<file path="config.mk">
export PLATFORM = asap7
export DESIGN_NAME = operand_mux_ctrl
export DESIGN_NICKNAME = d
export VERILOG_FILES = /design/src/rtl/operand_mux_ctrl.sv
export SDC_FILE = /design/constraint.sdc
export NUM_CORES = 1
export LEC_CHECK = 0
export BUFFER_PORTS_ARGS = -buffer_cell BUFx2_ASAP7_75t_R
export CORE_MARGIN = 1.2
export CORE_UTILIZATION = 45
export CORNER = BC
export CTS_BUF_LIST = BUFx4_ASAP7_75t_R BUFx8_ASAP7_75t_R
export DETAILED_ROUTE_END_ITERATION = 10
export PLACE_DENSITY = 0.68
export SLEW_MARGIN = 10
export SYNTH_ARGS = -nofsm -noshare
export SYNTH_HDL_FRONTEND = slang
export SYNTH_SLANG_ARGS = --single-unit
</file>
<file path="constraint.sdc">
# times in ps, capacitances in fF
create_clock -name clk -period 160 [get_ports clk]
set_input_delay 32 -clock clk [delete_from_list [all_inputs] [get_ports clk]]
set_output_delay 32 -clock clk [all_outputs]
set_load 1 [all_outputs]
</file>
<file path="src/rtl/operand_mux_ctrl.sv">
// Operand-select mux sequencer for the SISC 16-bit ALU: decodes the operand class, captures Rs, holds sel, reports done/err.
// Optional abort input is compiled in when OPMUX_ABORT_EN is defined.
module operand_mux_ctrl #(
    parameter int unsigned RS_WAIT_MAX = 4,
    parameter int unsigned HOLD_CYCLES = 1
) (
    input  logic       clk,
    input  logic       rst_f,
    input  logic       start,
    input  logic [1:0] op_class,
    input  logic       rs_valid,
`ifdef OPMUX_ABORT_EN
    input  logic       abort,
`endif
    output logic [1:0] sel,
    output logic       rs_new,
    output logic       busy,
    output logic       done,
    output logic       err
);

    localparam int unsigned      CNT_W     = 8;
    localparam logic [CNT_W-1:0] CNT_MAX   = {CNT_W{1'b1}};
    localparam logic [CNT_W-1:0] WAIT_LAST = CNT_W'(RS_WAIT_MAX - 1);
    localparam logic [CNT_W-1:0] HOLD_LAST = CNT_W'(HOLD_CYCLES - 1);
    localparam logic [1:0]       SEL_RS    = 2'd2;

    typedef enum logic [2:0] {
        ST_IDLE,
        ST_WAIT_RS,
        ST_CAPTURE,
        ST_HOLD,
        ST_DONE
    } state_t;

    state_t           state_q;
    logic [CNT_W-1:0] cnt_q;
    logic [CNT_W-1:0] cnt_d;
    logic             abort_c;

`ifdef OPMUX_ABORT_EN
    assign abort_c = abort;
`else
    assign abort_c = 1'b0;
`endif

    // Shared wait/hold counter saturates instead of wrapping
    assign cnt_d = (cnt_q == CNT_MAX) ? cnt_q : cnt_q + CNT_W'(1);

    always_ff @(posedge clk or negedge rst_f) begin
        if (!rst_f) begin
            state_q <= ST_IDLE;
            cnt_q   <= '0;
            sel     <= 2'd0;
            rs_new  <= 1'b0;
            busy    <= 1'b0;
            done    <= 1'b0;
            err     <= 1'b0;
        end else begin
            rs_new <= 1'b0;
            done   <= 1'b0;
            err    <= 1'b0;
            // Abort drops straight to IDLE without a done/err pulse; sel is left alone
            if (abort_c && (state_q != ST_IDLE)) begin
                state_q <= ST_IDLE;
                cnt_q   <= '0;
                busy    <= 1'b0;
            end else begin
                case (state_q)
                    ST_IDLE: begin
                        if (start) begin
                            busy  <= 1'b1;
                            cnt_q <= '0;
                            case (op_class)
                                2'd0, 2'd1: begin
                                    state_q <= ST_HOLD;
                                    sel     <= op_class;
                                end
                                2'd2: begin
                                    state_q <= ST_WAIT_RS;
                                end
                                default: begin
                                    state_q <= ST_DONE;
                                    done    <= 1'b1;
                                    err     <= 1'b1;
                                end
                            endcase
                        end
                    end
                    ST_WAIT_RS: begin
                        // rs_valid wins over a timeout in the same cycle
                        if (rs_valid) begin
                            state_q <= ST_CAPTURE;
                            rs_new  <= 1'b1;
                            cnt_q   <= '0;
                        end else if (cnt_q == WAIT_LAST) begin
                            state_q <= ST_DONE;
                            done    <= 1'b1;
                            err     <= 1'b1;
                            cnt_q   <= '0;
                        end else begin
                            cnt_q <= cnt_d;
                        end
                    end
                    ST_CAPTURE: begin
                        // sel moves to the held Rs only after the capture strobe
                        state_q <= ST_HOLD;
                        sel     <= SEL_RS;
                        cnt_q   <= '0;
                    end
                    ST_HOLD: begin
                        if (cnt_q == HOLD_LAST) begin
                            state_q <= ST_DONE;
                            done    <= 1'b1;
                            cnt_q   <= '0;
                        end else begin
                            cnt_q <= cnt_d;
                        end
                    end
                    ST_DONE: begin
                        state_q <= ST_IDLE;
                        busy    <= 1'b0;
                        cnt_q   <= '0;
                    end
                    default: begin
                        state_q <= ST_IDLE;
                        busy    <= 1'b0;
                        cnt_q   <= '0;
                    end
                endcase
            end
        end
    end

endmodule
</file>
After elaboration in Yosys (flattened, before gate mapping)
Index checks and enable logic that the tools add are counted.

word-level totals
  bits in registers = 17
  latch bits = 0
  RAM bits = 0
  memory bits (read-only) = 0
  input port bits = 6
  output and inout bits = 6
  logic and storage cells = 56
  memories = 0

cells by class
  add/sub/neg operators = 1
  $mul = 0
  div/mod/pow operators = 0
  magnitude comparators = 0
  eq/ne operators = 11
  shift operators = 0
  mux-type cells = 26
  bitwise operators = 1
  reductions and logical operators = 10

operator list
  operator                                                                number
  8-bit 2-to-1 mux                                                        5
  8-bit case mux with 3 select lines                                      1
  3-bit 2-to-1 mux                                                        4
  3-bit case mux with 4 select lines                                      1
  8-bit by 1-bit adder with 8-bit output (second input constant)          1
  8-bit by 2-bit equality test with 1-bit output (second input constant)  1
  8-bit equality test (second input constant)                             1
  8-bit zero test                                                         1
  1-bit 2-to-1 mux                                                        8
  3-bit by 2-bit equality test with 1-bit output (second input constant)  2
  3-bit case mux with 2 select lines                                      1
  3-bit AND reduction                                                     2
  3-bit OR reduction                                                      2
  2-bit 2-to-1 mux                                                        2
  2-bit != test (second input constant)                                   2
  1-bit case mux with 2 select lines                                      2
  2-bit case mux with 2 select lines                                      1
  3-bit by 1-bit equality test with 1-bit output (second input constant)  1
  3-bit zero test                                                         1
  3-bit != test (second input constant)                                   1
  1-bit case mux with 3 select lines                                      1
  2-bit by 1-bit equality test with 1-bit output (second input constant)  1
  2-bit equality test (second input constant)                             1
  2-bit zero test                                                         1
  other kinds (5)                                                         5

Longest topological paths before layout
Gate-level depths: netlist of run 1.

  depth in word-level cells = 5
  mapped depth = 7
  depth with buffers taken out = 5

Worst setup path after synthesis of run 1
No wires, ideal clock.

  path type = flip-flop to flip-flop
  start point = register cnt_q[0]
  end point = register cnt_q[2]
  setup time = 14.6 ps
  data arrival time = 167.1 ps
  required time = 145.4 ps
  slack = -21.7 ps
  cell stages (with the launch flop) = 7
  buffers on the path = 1
  clock period less this slack = 181.7 ps
  path through = DFFASRHQNx1 > NOR2x1 > NAND3x1 > AO22x2 > BUFx6f > AND4x1 > AO21x2

on the way
  word-level cells in the longest chain between the ends = 5
  elaborated cells on any way between the ends = 9
  classes of those cells = 1 x add/sub; 2 x eq/ne; 5 x mux; 1 x reduce/logical

ends and longest elaborated chain
  item                                                                                  line  text
  start, declared                                                                       37    logic [CNT_W-1:0] cnt_q;
  start signal, assigned                                                                102   cnt_q <= cnt_d;
  start signal, assigned                                                                117   cnt_q <= cnt_d;
  8-bit by 1-bit adder with 8-bit output / 8-bit equality test (equally long branches)  48    assign cnt_d = (cnt_q == CNT_MAX) ? cnt_q : cnt_q + CNT_W'(1);
  8-bit 2-to-1 mux                                                                      48
  8-bit 2-to-1 mux                                                                      96    end else if (cnt_q == WAIT_LAST) begin
  8-bit 2-to-1 mux                                                                      92    if (rs_valid) begin
  8-bit case mux with 3 select lines (*)                                                69    case (state_q)

Mark *: on every way between the ends. The rest lies on a longest branch, timed or not.
A chain may end at the register's enable or synchronous reset.

Worst setup path in the final report of run 1
  start point = register cnt_q[6]
  end point = register state_q[1]

on the way
  word-level cells in the longest chain between the ends = 3
  elaborated cells on any way between the ends = 5
  classes of those cells = 3 x eq/ne; 2 x reduce/logical

ends and longest elaborated chain
  item                                                                                      line     text
  8-bit by 2-bit equality test with 1-bit output / 8-bit zero test (equally long branches)  96, 112
  3-bit != test (no source line) / 2-bit != test (equally long branches)                    -
  3-bit AND reduction (no source line) (*)                                                  -
  end signal, assigned                                                                      93       state_q <= ST_CAPTURE;
  end signal, assigned                                                                      97       state_q <= ST_DONE;
  end signal, assigned                                                                      107      state_q <= ST_HOLD;
  end, declared                                                                             36       state_t state_q;

Marks and branches as above.

==> summary.md, run 1 <==
| Metric | Value |
|---|---|
| # diodes | 0 |
| CP Data Required Time | 185 ps |
| Core Box Area | 29.7 sq um |
| Fillers | 162 |
| Max FO, Critical Path | 3 |
| Top sig layer | M5 |
| R2r setup slk | -5 ps |
| Die width | 7.98 um |
| Cell taking the most area after synthesis | DFFASRHQNx1 |
| DR WL/cell | 1.43 um |
| Pin count of the biggest net entering global routing | 18 |
| Clock latency at the later pin of the worst-skew pair | 38 ps |
| Antenna Nets Post-Route | 0 |
| Initial Utilization | 0.471 |
| Dpl hpwl | 220 um |
| R2R Path End | state_q[1] |
| Fin cells | 203 |
| Drt first-iter violations | 22 |
| # rows | 20 |
| Worst setup SP type | flop |
| Worst Max-Slew Pin Slew | 51.8 ps |
| Period utilization | 1.03 |
| Share of cells above drive strength 1 | 0.423 |
| Clock Sinks | 17 |
| Pre-antenna DRT Iters | 2 |
| CTS tree | done |
| Post-synth top area share | 0.460 |
| Total congestion overflow | 0 |
| Dpl cells | 190 |
| Skew final | 1.82 ps |
| DRC | 0 |
| Critical Path End Type | flop |
| Synth Instances | 101 |
| Routed Wire Length | 291 um |
| Mapped cell area | 14.0 sq um |
| Gr usage total | 0.0570 |
| HP Class | in2reg |
| Final setup fails | 9 |
| Fin area | 19.8 sq um |
| Slew headroom | 0.838 |
| Crit path time final | 165 ps |
| First-pass GRT wire length | 495 um |
| Synthesis-stage register bit count | 17 |
| Clock slew at reported path FFs | 16 ps |
| Layout net count | 170 |
| Sequential share of the synthesized area | 0.460 |
| Max-slew violations | 0 |
| Leakage | 11.6 nW |
| CTS Buffer Depth | 2 |
| M3 Wirelength | 145 um |
| Cell Area, Placed | 18.6 sq um |
| Number of vias per cell | 5.89 |
| Critical Setup Path Class | reg2reg |
| FMAX | 6060 MHz |
| Mean post-synth cell area | 0.139 sq um |
| Post-synth top cells | 18 x INVx1, 17 x DFFASRHQNx1, 10 x AO21x1 |
| RSZ-0062 raised after global routing | yes |
| Final weighted congestion of routability-driven global placement | 0.501 |
| Failing checks | setup timing |
| Clk root buf | BUFx4 |
| Pwr Density | 36,900 nW/um^2 |
| Io pins | 12 |
| Max VDD drop | 15,500 uV |
| P&R area growth vs syn | 41.1% |
| Hold_ws | 7.28 ps |
| DRT M2 WL | 109 um |
| Max cap viols | 0 |
| Synth area leaders | DFFASRHQNx1 46%, AO21x1 6.2%, OA21x2 5.8% |
| Die extent in y | 7.98 um |
| Top FF cell, synth | DFFASRHQNx1 |
| Count of final hold-check violations | 0 |
| Worst EP arrival | 190 ps |
| HP Start | rs_valid |
| Asr flop ratio synth | 1.00 |
| TritonCTS buffer count | 3 |
| R2R Path Start | cnt_q[6] |
| Final WS setup | -5.12 ps |
| Post-synth cell types | 24 |
| Vias in the first global route | 1,091 |
| Hold Path Stages | 2 |
| H-tree depth | 1 |
| Ys Warns | 1 |
| Most common cell in the netlist | INVx1 |
| Register-to-Register Path Depth | 6 |
| DR vias | 1,195 |
| Hold endpoint | rs_new |
| Status | complete, but fails checks |
| Die area | 63.7 sq um |
| M4 wire length | 31 um |
| Port Buffers | 11 |
-- metrics by stage --
step / total power, mW / setup slack (ps) / setup TNS (ps) / util
after CTS: 0.719 / -3.59 / -13.2 / 0.655
after detailed placement: 0.613 / -5.43 / -23.4 / 0.624
final: 0.730 / -5.12 / -25.9 / 0.665
after global placement: 0.610 / -3.63 / -12.8 / 0.624
after global routing: 0.755 / -8.80 / -63.4 / 0.665
after floorplan: 0.479 / -19.6 / -93.6 / -
-- placed cells by master, fill, tap and decap left out --
cell type,count
TIEHIx1,17
AO22x2,2
NOR2x1,3
NAND2x1,3
OAI21x1,4
DFFASRHQNx1,17
AO22x1,1
BUFx6f,1
AOI22x1,2
OR4x1,5
AO32x1,2
AND2x2,3
OR3x1,3
BUFx4,3
AO21x1,10
AND3x2,2
AND3x1,1
BUFx2,12
AOI21x1,3
BUFx3,32
NAND3x1,1
INVx2,1
AO21x2,1
AND4x1,4
AND4x2,4
OA21x2,8
INVx1,18
-- state kept, by name, indices dropped and copies added (netlist names) --
| name | flops |
|---|---|
| rs_new | 1 |
| done | 1 |
| cnt_q | 8 |
| sel | 2 |
| state_q | 3 |
| busy | 1 |
| err | 1 |
-- critical path: stages (launching register included) --
cell and delay [ps]:
DFFASRHQNx1 44, BUFx3 16, AND4x2 26, NAND2x1 10
BUFx3 16, AOI22x1 16, AO32x1 22
-- worst max-delay path by stage --
stage	start	end	depth (start not counted)
2_1_floorplan	cnt_q[0]	cnt_q[2]	6
6_report	cnt_q[6]	state_q[1]	6
5_1_grt	cnt_q[6]	state_q[1]	6
4_1_cts	cnt_q[6]	cnt_q[3]	6
3_5_place_dp	cnt_q[3]	cnt_q[2]	5
3_3_place_gp	state_q[2]	cnt_q[2]	4
-- layout make-up --
| class | instances | area, sq um | area share |
|---|---|---|---|
| clock buffers | 3 | 0.306 | 0.0155 |
| repair buffers | 45 | 3.82 | 0.193 |
| multi-input cells | 62 | 6.44 | 0.326 |
| clock inverters | 1 | 0.0583 | 0.00295 |
| flip-flops and latches | 17 | 6.44 | 0.326 |
| well taps | 40 | 1.17 | 0.0590 |
| inverters | 18 | 0.787 | 0.0398 |
| tie cells | 17 | 0.744 | 0.0376 |
-- what timing repair did --
| item | in CTS | in global routing |
|---|---|---|
| setup buffers | 4 | 3 |
| hold buffers | 1 | 0 |
| resized for setup | 1 | 1 |
| pin swaps | 9 | 9 |
| hold endpoints to repair | 12 | 0 |
| endpoints found under the setup margin | 9 | 11 |
| gates cloned | 1 | 0 |
-- power by group --
group | switching [mW] | leakage (nW) | total [mW] | internal (mW)
registers | 0.0281 | 1.80 | 0.211 | 0.183
logic | 0.189 | 9.59 | 0.418 | 0.229
clock network | 0.0536 | 0.261 | 0.101 | 0.0471
-- metal layers --
| metal | global-route usage | vias to the layer above |
|---|---|---|
| M3 | 0.112 | 72 |
| M6 | 0 | 0 |
| M1 | - | 462 |
| M2 | 0.138 | 651 |
| M5 | 0.0102 | 0 |
| M7 | 0 | - |
| M4 | 0.0150 | 10 |
-- kinds of logic (layout without fill, tap and decap cells) --
kind of cell    Yosys count  count (layout)  synth area share
other cells               1              17           0.00312
flops                    17              17             0.460
compound gates           32              33             0.245
buf+inv                  22              67            0.0884
simple gates             29              29             0.204
(Power assumes the default switching activity.)
==> run 2: changes to the inputs <==
- CORE_UTILIZATION: 45 -> 54
- PLACE_DENSITY: 0.68 -> 0.79
==> summary.md, run 2 (synthesized netlist as in run 1, its figures left out) <==
| Metric | Value |
|---|---|
| Worst Max-Slew Pin Slew | 54.4 ps |
| Io pins | 12 |
| Max FO, Critical Path | 5 |
| Number of vias per cell | 6.26 |
| Share of cells above drive strength 1 | 0.455 |
| FF+latch area | 6.44 sq um |
| Largest reg by FF count | cnt_q |
| # diodes | 0 |
| M3 Wirelength | 152 um |
| Pre-antenna DRT Iters | 2 |
| Die extent in y | 7.49 um |
| DRC | 0 |
| Final WS setup | -6.82 ps |
| Largest register FFs | 8 |
| Port Buffers | 11 |
| Final setup fails | 8 |
| P&R area growth vs syn | 43.9% |
| # rows | 18 |
| Max cap viols | 0 |
| Hold_ws | 8.18 ps |
| Antenna Nets Post-Route | 0 |
| Slew headroom | 0.830 |
| HP Start | rs_valid |
| Failing checks | setup timing |
| Commonest non-fill, non-tap cell in the layout | BUFx3 |
| Max VDD drop | 15,700 uV |
| Count of final hold-check violations | 0 |
| Routed Wire Length | 325 um |
| Initial Utilization | 0.574 |
| Crit path time final | 167 ps |
| Clock slew at reported path FFs | 15 ps |
| Skew final | 2.08 ps |
| Footprint of the multi-input gates | 6.63 sq um |
| Worst setup SP type | flop |
| Clk root buf | BUFx4 |
| First-pass GRT wire length | 520 um |
| FMAX | 5990 MHz |
| Period utilization | 1.04 |
| Critical Setup Path Class | reg2reg |
| CTS tree | done |
| Clock Sinks | 17 |
| DR vias | 1,259 |
| Top flop regs | cnt_q x8, state_q x3, sel x2 |
| Hold endpoint | rs_new |
| Die width | 7.49 um |
| Die area | 56.1 sq um |
| Leakage | 12.1 nW |
| R2R Path End | cnt_q[5] |
| Total negative slack | -32.7 ps |
| TritonCTS buffer count | 3 |
| Fillers | 101 |
| Vias in the first global route | 1,158 |
| Layout net count | 172 |
| H-tree depth | 1 |
| Dpl cells | 183 |
| Final weighted congestion of routability-driven global placement | 0.525 |
| Clock latency at the later pin of the worst-skew pair | 38 ps |
| Fin area | 20.2 sq um |
| Pwr Density | 38,400 nW/um^2 |
| R2r setup slk | -7 ps |
| Fin cells | 201 |
| DR WL/cell | 1.62 um |
| R2R Path Start | cnt_q[3] |
| CP Data Required Time | 186 ps |
| Gr usage total | 0.0710 |
| Total congestion overflow | 0 |
| Core Box Area | 24.4 sq um |
| HP Class | in2reg |
| Worst EP arrival | 193 ps |
| DRT M2 WL | 116 um |
| Commonest non-fill, non-tap cells in the layout | 32 x BUFx3, 17 x INVx1, 17 x DFFASRHQNx1, 17 x TIEHIx1, 12 x BUFx2 |
| Hold Path Stages | 2 |
| Cell Area, Placed | 18.1 sq um |
| Dpl hpwl | 220 um |
| CTS Buffer Depth | 2 |
| RSZ-0062 raised after global routing | yes |
| Critical Path End Type | flop |
| M4 wire length | 39 um |
| Register-to-Register Path Depth | 6 |
| Status | complete, but fails checks |
| Drt first-iter violations | 43 |
| Max-slew violations | 0 |
| Pin count of the biggest net entering global routing | 18 |
-- run 2: cell count changes in the layout (fill, tap and decap cells not counted) --
cell	change
AND3x2	-1
AND3x4	+1
AO21x1	-1
AO21x2	+1
AO22x1	-1
AO22x2	+1
BUFx4	+1
BUFx4f	+1
BUFx6f	+1
INVx1	-1
NAND2x1	-1
NAND2x2	+1
-- run 2: where the power goes --
group	leakage (nW)	total (mW)	internal (mW)	switching (mW)
logic	10.0	0.452	0.250	0.202
registers	1.80	0.213	0.183	0.0307
clock network	0.304	0.109	0.0597	0.0494
total	12.1	0.775	0.492	0.282
-- run 2: worst max-delay path by stage --
stage / start / slack, ps / end / depth (start not counted)
2_1_floorplan: cnt_q[0] / -20 / cnt_q[2] / 6
3_3_place_gp: cnt_q[2] / -5 / cnt_q[2] / 5
3_5_place_dp: cnt_q[2] / -10 / cnt_q[2] / 5
4_1_cts: cnt_q[3] / -3 / cnt_q[6] / 4
5_1_grt: state_q[1] / -10 / cnt_q[5] / 6
6_report: cnt_q[3] / -7 / cnt_q[5] / 6
-- run 2: area by class of cell --
type / instances / share of cell area
Multi-Input combinational cell: 62 / 0.329
Clock buffer: 4 / 0.0202
Tap cell: 36 / 0.0521
Timing Repair Buffer: 47 / 0.202
Sequential cell: 17 / 0.320
Inverter: 18 / 0.0398
Tie cell: 17 / 0.0369
-- run 2: per-layer routing --
layer  vias up  GRT usage  part of all wire
M5           0     0.0349             0.049
M4          17     0.0138              0.12
M3         113      0.139              0.47
M7           -          0                 0
M1         466          -                 -
M6           0          0                 0
M2         663      0.158              0.36
-- run 2: timing repair --
action / CTS / global route
gates resized for setup: 3 / 7
cloned: 1 / 0
pin swaps: 9 / 16
endpoints found under the hold margin: 4 / 0
setup buffers: 6 / 7
hold buffers: 1 / 0
endpoints found under the setup margin: 9 / 11
-- run 2: metrics by stage --
step / utilization / setup slack (ps) / power [mW]
after global routing: 0.826 / -10.3 / 0.802
after floorplan: - / -19.6 / 0.479
after global placement: 0.743 / -5.24 / 0.584
after CTS: 0.793 / -3.12 / 0.737
after detailed placement: 0.743 / -9.98 / 0.591
final: 0.826 / -6.82 / 0.775
-- run 2: critical path, stage by stage, from the launching register on --
cell and delay, ps:
DFFASRHQNx1 53, AND2x2 25, NAND3x1 13, BUFx3 16, AOI22x1 11, OR3x1 25
AOI21x1 9
